$ cat src/rtl/rorg_check_pkg.sv
// -----------------------------------------------------------------------------
// rorg_check_pkg
// Shared definitions for the response checker: FSM state encoding and the
// MISR polynomial/seed constants used by misr16.
// -----------------------------------------------------------------------------
package rorg_check_pkg;

    typedef enum logic [1:0] {
        IDLE = 2'd0,
        RUN  = 2'd1,
        DONE = 2'd2
    } state_e;

    // x^16 + x^12 + x^5 + 1 (the x^16 term is implicit in the shift-out bit)
    localparam logic [15:0] MISR_POLY = 16'h1021;
    localparam logic [15:0] MISR_SEED = 16'hFFFF;

endpackage

$ cat src/rtl/resp_checker_misr16.sv
// -----------------------------------------------------------------------------
// misr16
// 16-bit multiple-input signature register, polynomial x^16+x^12+x^5+1.
// Each shift moves the register left by one, folds the shifted-out bit back
// through the polynomial, and XORs the 2-bit input into bits [1:0].
//
// Ports:
//   clk       in   system clock, rising edge
//   reset     in   synchronous active-high reset (loads the seed)
//   clear     in   reload the seed
//   shift_en  in   shift once, absorbing din
//   din[1:0]  in   data folded into the feedback word
//   sig[15:0] out  current signature
// -----------------------------------------------------------------------------
module misr16
    import rorg_check_pkg::*;
(
    input  logic        clk,
    input  logic        reset,
    input  logic        clear,
    input  logic        shift_en,
    input  logic [1:0]  din,
    output logic [15:0] sig
);

    logic [15:0] sig_q;
    logic [15:0] sig_d;

    always_comb begin
        sig_d = sig_q;
        if (clear) begin
            sig_d = MISR_SEED;
        end else if (shift_en) begin
            sig_d = {sig_q[14:0], 1'b0}
                  ^ (sig_q[15] ? MISR_POLY : 16'h0000)
                  ^ {14'h0000, din};
        end
    end

    always_ff @(posedge clk) begin
        if (reset) begin
            sig_q <= MISR_SEED;
        end else begin
            sig_q <= sig_d;
        end
    end

    assign sig = sig_q;

endmodule

$ cat config.mk
export PLATFORM = ihp-sg13g2
export DESIGN_NAME = misr16
export DESIGN_NICKNAME = d
export VERILOG_FILES = /design/src/rtl/rorg_check_pkg.sv /design/src/rtl/resp_checker_misr16.sv
export SDC_FILE = /design/constraint.sdc
export NUM_CORES = 1
export LEC_CHECK = 0
export BUFFER_PORTS_ARGS = -buffer_cell sg13g2_buf_2
export CORE_MARGIN = 20
export CORE_UTILIZATION = 25
export CTS_CLUSTER_DIAMETER = 40
export CTS_CLUSTER_SIZE = 6
export DETAILED_ROUTE_END_ITERATION = 10
export SLEW_MARGIN = 20
export SYNTH_ARGS = -nofsm -noshare
export SYNTH_HDL_FRONTEND = slang
export SYNTH_SLANG_ARGS = --single-unit
$ cat constraint.sdc
create_clock -name clk -period 1.81 [get_ports clk]
set_clock_uncertainty 0.15 [all_clocks]
set_input_delay 0.362 -clock clk [delete_from_list [all_inputs] [get_ports clk]]
set_output_delay 0.362 -clock clk [all_outputs]
set_load 0.02 [all_outputs]
==> results of run 1 <==
[through the flow]
stage	worst slack, ns	area, µm²
after global placement	0.618	1590
after CTS	0.720	1660
final	0.733	1660
after detailed placement	0.583	1590
after global routing	0.694	1660
after floorplan	0.853	1410
[metal layers]
| metal | vias to the layer above | part of all wire, % | wire length, µm | global-route usage [%] |
|---|---|---|---|---|
| Metal1 | 315 | - | - | - |
| Metal2 | 217 | 57 | 1380 | 7.90 |
| Metal3 | 3 | 42 | 1020 | 4.63 |
| Metal4 | 0 | 1.0 | 25 | 0 |
| Metal5 | - | 0 | 0 | 0 |
[cells in the mapped netlist]
| master | n | share of area, % |
|---|---|---|
| dfrbpq_1 | 16 | 60 |
| buf_2 | 2 | 1.4 |
| nand2_1 | 12 | 6.7 |
| a22oi_1 | 4 | 3.3 |
| nand2b_1 | 12 | 8.3 |
| tiehi | 1 | 0.56 |
| buf_4 | 1 | 1.1 |
| nor2_1 | 4 | 2.2 |
| and2_2 | 1 | 0.83 |
| nor2_2 | 1 | 0.83 |
| buf_8 | 1 | 1.8 |
| nand3_1 | 12 | 8.3 |
| xnor2_1 | 4 | 4.5 |
[layout make-up]
type	count	area (µm²)	area share, %
tie cells	16	116	6.98
repair buffers	27	234	14.1
flip-flops and latches	16	784	47.1
clock buffers	5	72.6	4.36
multi-input cells	50	457	27.5
[cell usage in the layout, fill, tap and decap left out, drive strengths merged]
master	Yosys	layout
a22oi	4	4
nand3	12	12
dfrbpq	16	16
nor2	5	5
nand2b	12	12
buf	4	32
xnor2	4	4
and2	1	1
tiehi	1	16
nand2	12	12
[where the power goes]
| part | total [mW] | internal [mW] | switching [mW] |
|---|---|---|---|
| clock | 0.180 | 0.101 | 0.0785 |
| combinational | 0.0539 | 0.0223 | 0.0315 |
| sequential | 0.456 | 0.450 | 0.00635 |
| total | 0.690 | 0.573 | 0.116 |
[how the worst min path moves through the flow]
stage / from / endpoint / slack [ns] / cells after the start
finish: sig[10]$_SDFFE_PP1P_ / sig[11]$_SDFFE_PP1P_ / 0.18 / 2
CTS: sig[1]$_SDFFE_PP1P_ / sig[2]$_SDFFE_PP1P_ / 0.18 / 2
floorplan: sig[10]$_SDFFE_PP1P_ / sig[11]$_SDFFE_PP1P_ / 0.21 / 2
global placement: sig[10]$_SDFFE_PP1P_ / sig[11]$_SDFFE_PP1P_ / 0.17 / 2
detailed placement: sig[1]$_SDFFE_PP1P_ / sig[2]$_SDFFE_PP1P_ / 0.17 / 2
global route: sig[8]$_SDFFE_PP1P_ / sig[8]$_SDFFE_PP1P_ / 0.21 / 2
[cell families (layout without fill, tap and decap cells)]
group | count (synthesis) | count (layout)
and+or+nand+nor | 42 | 42
xor gates and xnor gates | 4 | 4
DFF | 16 | 16
AOI/OAI and AO/OA | 4 | 4
buffers and inverters | 4 | 32
other | 1 | 16
==> metrics.cfg, run 1 <==
[clock_tree]
cts_tree=built
clock-sinks=16
cts_resized=0
path_clk_slew_ns=0.04
hold_buffers=0
htree_levels=2
cts_inserted_buffers=5
clock_latency_ns=0.18
postCtsSetupRepairBufs=0
clockBufferDepth=2
cts-root-buf=buf_4

[finish]
instances_no_fill=114
fin_util_pct=34.0
largest_reg_flops=16
area_delta_synth_final_pct=27.5
drive_gt1_share_pct=24.6
fillers=340
diodes=0
final_nets=122

[yosys]
synth_simple_gate_area_share_pct=27.3
synth.avg_cell_area_um2=18.4
syn_inst=71
synth_compound_area_share_pct=3.33
ys_types=13
netlist_area_um2=1300
synthMuxAreaShare_pct=0
ys_warn_count=1
ys_ff_latch=16
synth-xor-area-share_pct=4.45
synth.yosys.seq_area_share_pct=60.1
synth_comb_area_leader=simple AND/OR/NAND/NOR gates

[drt]
first_pass_iters=2
drcViolationCount=0
via_per_inst=4.69
routed-via-count=535
wl_per_cell_um=21.3
drt_wl_total_um=2430
ant_nets=0
drt_iter0_drc=40

[critical_path]
path_cells=buf_2
crit_cells=1
max_stage_delay_ns=0.25
cp-endpoint=sig[15]
critPathKind=flip-flop to primary output
rrSetupSlack_ns=1.08
reg2reg_to=sig[5]$_SDFFE_PP1P_
worstPathArrival_ns=0.56
worst_r2r_path_depth=2
crit_required_ns=1.30
path_delay_family=flip-flops
crit_buf_inv=1
cp-start-kind=flip-flop
setup.worst_path.start=sig[15]$_SDFFE_PP1P_
timing.rr.start=sig[15]$_SDFFE_PP1P_
slowest_stage=dfrbpq_1
crit_path_max_fanout=5
cp-end-kind=primary output

[sta]
drv_fanout=0
tightest_slew_ns=0.155
finalMaxSlewViolations=0
fin_crit_ns=1.08
setup_viol=0
fmax_ghz=0.929
hold_violations=0
slew_headroom_pct=93.8
rsz0062_at_grt=no
tns_ns=0
worst_hold_slack_ns=0.180
finalCritPeriodShare_pct=59.5

[power_and_ir_drop]
power_leakage_nw=206
max-vdd-ir-drop_mv=1.07
p_total_uw=690
powerDensity_nw_per_um2=415

[die]
die_h_um=112
ios=22
die_x_um=112
n_tap_cell=0
row_count=18
core_area_um2=4900
die-area_um2=12600
initial_core_util_pct=26.6

[global_route]
grt_pass1_vias=572
grt_pass1_wl_um=3840
grt_max_degree=9
grt_overflow_total=0
antenna_found_initial=0
grt_usage_pct=3.03

[outcome]
status=finished, final reports clean

[placement]
gp_congestion=0.470
io_buffers=21
dp_cells=109
hpwl_um=1940

[run]
maxCapViolCount=0

[min_path]
hold_class=flip-flop to flip-flop

No activity file was read; power rests on OpenSTA's default activity.
==> run 2: changes to the inputs <==
==> constraint.sdc (replaced) <==
create_clock -name clk -period 1.05 [get_ports clk]
set_clock_uncertainty 0.15 [all_clocks]
set_input_delay 0.21 -clock clk [delete_from_list [all_inputs] [get_ports clk]]
set_output_delay 0.21 -clock clk [all_outputs]
set_load 0.02 [all_outputs]
==> run 2 against run 1 <==
Compared with the run above: routed wire length down 0.37%; clock power grew 74%; power is 73% higher; first-iteration DRC count shrank 7.5%; setup slack worse by 0.61 ns; register-to-register slack worse by 0.75 ns.
==> metrics.cfg, run 2 (synthesis gave the netlist of run 1 again) <==
[critical_path]
path_delay_family=flip-flops
crit_path_max_fanout=5  ; unchanged
worstPathArrival_ns=0.57  ; about the same
path_cells=buf_2
slowest_stage=dfrbpq_1
cp-start-kind=flip-flop
cp-end-kind=primary output
critPathKind=flip-flop to primary output
crit_required_ns=0.69  ; -0.61 ns
crit_buf_inv=1  ; unchanged
max_stage_delay_ns=0.25  ; about the same

[clock_tree]
cts_tree=built
clock-sinks=16  ; unchanged
postCtsSetupRepairBufs=0  ; unchanged
hold_buffers=0  ; unchanged
cts-root-buf=buf_4
clockBufferDepth=2  ; unchanged
htree_levels=2  ; unchanged
cts_inserted_buffers=5  ; unchanged
cts_resized=0  ; unchanged
path_clk_slew_ns=0.03  ; about the same
clock_latency_ns=0.19  ; about the same

[global_route]
grt_max_degree=9  ; unchanged
gr-usage-metal4_pct=0  ; unchanged
grt_pass1_wl_um=3770  ; -1.9%
grt_overflow_total=0  ; unchanged
grt_pass1_vias=566  ; -1.0%
grt_util_metal2_pct=7.86  ; -0.039 points
antenna_found_initial=0  ; unchanged
busiest_layer=Metal2
grt_usage_pct=2.99  ; -0.033 points
use_metal3_pct=4.55  ; -0.087 points

[drt]
drt_wl_total_um=2420  ; -0.37%
ant_nets=0  ; unchanged
routed-via-count=538  ; +0.56%
drcViolationCount=0  ; unchanged
wl_per_cell_um=21.0  ; -1.2%
first_pass_iters=3  ; +1
drt_iter0_drc=37  ; -7.5%
via_per_inst=4.68  ; -0.31%

[min_path]
hold_class=primary input to flip-flop

[placement]
hpwl_um=1960  ; +1.0%
gp_congestion=0.467  ; -0.62%
io_buffers=21  ; unchanged

[die]
n_tap_cell=0  ; unchanged
initial_core_util_pct=26.6  ; unchanged
die_x_um=112  ; unchanged
die_h_um=112  ; unchanged
core_area_um2=4900  ; unchanged
die-area_um2=12600  ; unchanged
ios=22  ; unchanged
row_count=18  ; unchanged

[finish]
diodes=0  ; unchanged
layout_commonest_cell=buf_2
area_delta_synth_final_pct=28.2
final_cell_mix=buf_2, dfrbpq_1, tiehi
largest_reg_flops=16  ; unchanged
drive_gt1_share_pct=25.2  ; +0.66 points
final_nets=123  ; +0.82%
fin_util_pct=34.1  ; +0.19 points

[sta]
tns_ns=0  ; unchanged
tightest_slew_ns=0.131  ; -0.0243 ns
slew_headroom_pct=94.8  ; +0.97 points
hold_violations=0  ; unchanged
drv_fanout=0  ; unchanged
setup_viol=0  ; unchanged
finalCritPeriodShare_pct=88.6
fin_crit_ns=0.930
finalMaxSlewViolations=0  ; unchanged
rsz0062_at_grt=no
fmax_ghz=1.08

[power_and_ir_drop]
max-vdd-ir-drop_mv=2.39  ; +120%
powerDensity_nw_per_um2=713  ; +72%
power_leakage_nw=208  ; +1.0%

[outcome]
status=finished, final reports clean

[run]
maxCapViolCount=0  ; unchanged

-- run 2: cell types whose count changed in the layout (fill, tap and decap cells not counted) --
cell,previous run,this run
buf_2,21,22
-- run 2: report_power, final --
part	switching, mW	internal (mW)
clock	0.139	0.174
combinational	0.0539	0.0395
sequential	0.0111	0.775
total	0.204	0.989
-- run 2: per-layer routing --
metal	vias to the layer above	routed length [µm]
Metal2	221	1390
Metal5	-	0
Metal1	317	-
Metal3	0	1030
Metal4	0	0
-- run 2: area by class of cell --
| class | instances | area (µm²) |
|---|---|---|
| clock buffer | 5 | 72.6 |
| fill | 332 | 3230 |
| multi-input combinational | 50 | 457 |
| sequential | 16 | 784 |
| tie | 16 | 116 |
| timing repair buffer | 28 | 243 |
-- run 2: final timing paths --
kind,slack (ns),depth (start not counted),to,startpoint
max reg2reg,0.33,2,sig[0]$_SDFFE_PP1P_,sig[15]$_SDFFE_PP1P_
min reg2reg,0.18,2,sig[2]$_SDFFE_PP1P_,sig[1]$_SDFFE_PP1P_
min,0.07,3,sig[11]$_SDFFE_PP1P_,clear
max,0.12,1,sig[15],sig[15]$_SDFFE_PP1P_
-- run 2: through the flow --
stage	std cells	hold slack (ns)	area (µm²)	setup slack [ns]	power (mW)
after floorplan	86	0.197	1410	0.245	0.855
after global placement	110	0.163	1600	0.147	0.886
after detailed placement	110	0.171	1600	0.119	0.888
after CTS	115	0.0686	1670	0.102	1.21
after global routing	115	0.0766	1670	0.0774	1.24
final	115	0.0711	1670	0.120	1.19
==> run 3: changes to the inputs <==
--- a/config.mk
+++ b/config.mk
@@ -6,11 +6,11 @@
 export NUM_CORES = 1
 export LEC_CHECK = 0
 export BUFFER_PORTS_ARGS = -buffer_cell sg13g2_buf_2
-export CORE_MARGIN = 20
-export CORE_UTILIZATION = 25
+export CORE_AREA = 20 20 83 86
 export CTS_CLUSTER_DIAMETER = 40
 export CTS_CLUSTER_SIZE = 6
 export DETAILED_ROUTE_END_ITERATION = 10
+export DIE_AREA = 0 0 103 106
 export SLEW_MARGIN = 20
 export SYNTH_ARGS = -nofsm -noshare
 export SYNTH_HDL_FRONTEND = slang
==> run 3 against run 2 <==
Compared with the run above: routed wire length fell by 3.6%; cell area fell by 2.0%; combinational power fell by 0.4%; sequential share of layout area rose by 0.93 points; sequential power barely moved; largest power group unchanged; highest routed layer unchanged; fmax fell by 1.0%; clock-buffer cell count did not move; die area fell by 13%; final cell count fell by 0.87%; first-iteration DRC count fell by 43%; critical endpoint unchanged; register-to-register slack barely moved; non-clock buffer count fell by 1.
==> metrics.cfg, run 3 (synthesis gave the netlist of run 1 again) <==
[outcome]
status=finished, final reports clean

[min_path]
worstHoldStart=din[1]
hold_class=primary input to flip-flop
holdPathEnd=sig[1]$_SDFFE_PP1P_
hold_path_depth=3  ; unchanged

[power_and_ir_drop]
max-vdd-ir-drop_mv=3.61  ; +51%
p_seq_share_pct=71.4  ; +5.5 points
powerDensity_nw_per_um2=669  ; -6.2%
pwr-share-clk_pct=20.1  ; -6.1 points
p_sw_uw=191  ; -6.2%
swShare_pct=17.4  ; +0.33 points
p_int_uw=906  ; -8.4%
power_leakage_nw=136  ; -35%
combPwrFrac_pct=8.5  ; +0.7 points

[placement]
gp_congestion=0.518  ; +11%
hpwl_um=1820  ; -7.2%
dp_cells=109  ; -0.91%
io_buffers=21  ; unchanged

[clock_tree]
clock-sinks=16  ; unchanged
hold_buffers=0  ; unchanged
cts_tree=built
cts_inserted_buffers=5  ; unchanged
clockBufferDepth=2  ; unchanged
cts_resized=0  ; unchanged
htree_levels=2  ; unchanged
postCtsSetupRepairBufs=0  ; unchanged
clock_latency_ns=0.18  ; about the same
cts-root-buf=buf_2
path_clk_slew_ns=0.05  ; +0.02 ns

[global_route]
antenna_found_initial=0  ; unchanged
grt_max_degree=9  ; unchanged
grt_pass1_vias=578  ; +2.1%
grt_overflow_total=0  ; unchanged
grt_pass1_wl_um=3660  ; -2.9%
grt_usage_pct=3.28  ; +0.29 points

[critical_path]
worstPathArrival_ns=0.58  ; about the same
reg2reg_to=sig[0]$_SDFFE_PP1P_
crit_required_ns=0.69  ; about the same
path_delay_family=flip-flops
slowest_stage=dfrbpq_1
critPathKind=flip-flop to primary output
max_stage_delay_ns=0.26  ; about the same
timing.rr.start=sig[15]$_SDFFE_PP1P_
worst_r2r_path_depth=2  ; unchanged
crit_buf_inv=1  ; unchanged
setup.worst_path.start=sig[15]$_SDFFE_PP1P_
cp-end-kind=primary output
crit_path_max_fanout=5  ; unchanged
rrSetupSlack_ns=0.32  ; about the same
path_cells=buf_2
cp-start-kind=flip-flop

[die]
n_tap_cell=0  ; unchanged
row_count=16  ; -2
initial_core_util_pct=34.6  ; +7.9 points
die_x_um=103  ; -8.2%
core_area_um2=3770  ; -23%
die-area_um2=10900  ; -13%
die_h_um=106  ; -5.6%
ios=22  ; unchanged

[run]
maxCapViolCount=0  ; unchanged

[sta]
hold_violations=0  ; unchanged
tightest_slew_ns=0.140  ; +0.00910 ns
fmax_ghz=1.06  ; -1.0%
slew_headroom_pct=94.4  ; -0.36 points
setup_viol=0  ; unchanged
drv_fanout=0  ; unchanged
finalMaxSlewViolations=0  ; unchanged
finalCritPeriodShare_pct=89.5  ; +0.92 points
rsz0062_at_grt=no
tns_ns=0  ; unchanged
fin_crit_ns=0.939  ; +0.00961 ns

[drt]
ant_nets=0  ; unchanged
dr_wl_metal4_um=0  ; unchanged
via_per_inst=4.77  ; +2.0%
drcViolationCount=0  ; unchanged
drt_iter0_drc=21  ; -43%
wl_per_cell_um=20.4  ; -2.8%
first_pass_iters=2  ; -1
wl_metal2_um=1240  ; -11%
routed-via-count=544  ; +1.1%
wl_metal3_um=1090  ; +6.0%
drt_wl_total_um=2330  ; -3.6%

[finish]
instances_no_fill=114  ; -0.87%
fillers=258  ; -22%
diodes=0  ; unchanged
area_delta_synth_final_pct=25.7
final_cell_mix=buf_2, dfrbpq_1, tiehi
final_nets=122  ; -0.81%
layout_commonest_cell=buf_2
largest_reg_flops=16  ; unchanged
drive_gt1_share_pct=26.3  ; +1.1 points

==> run 3: worst max path at each step <==
stage / endpoint / slack (ns) / depth (start not counted)
global route: sig[15] / 0.06 / 1
detailed placement: sig[4]$_SDFFE_PP1P_ / 0.12 / 4
global placement: sig[4]$_SDFFE_PP1P_ / 0.14 / 4
CTS: sig[15] / 0.09 / 1
finish: sig[15] / 0.11 / 1
floorplan: sig[0]$_SDFFE_PP1P_ / 0.25 / 3
==> run 3: power by group through the flow <==
stage	sequential, mW	clock, mW	combinational [mW]
after detailed placement	0.793	0	0.0929
after floorplan	0.803	0	0.0524
after global routing	0.784	0.252	0.104
after global placement	0.793	0	0.0911
after CTS	0.784	0.232	0.0939
final	0.784	0.221	0.0930
==> run 3: layout make-up <==
cell class              count  area, µm²  share of cell area, %
tie cells                  16        116                   7.08
multi-input cells          50        457                   27.9
flip-flops and latches     16        784                   47.8
repair buffers             27        238                   14.5
clock buffers               5       45.4                   2.77
==> run 3: through the flow <==
step	worst slack [ns]	utilization (%)	instance area [µm²]	power (mW)	hold WS (ns)
after floorplan	0.245	-	1410	0.855	0.197
after global placement	0.140	42.3	1590	0.884	0.165
after detailed placement	0.119	42.3	1590	0.886	0.172
after CTS	0.0905	43.5	1640	1.11	0.0843
after global routing	0.0630	43.5	1640	1.14	0.0940
final	0.111	43.5	1640	1.10	0.0904
==> run 3: routing by layer <==
layer   vias up  share of wire [%]  GRT usage [%]
Metal4        0                  0              0
Metal5        -                  0              0
Metal2      230                 53           8.37
Metal1      314                  -              -
Metal3        0                 47           5.23
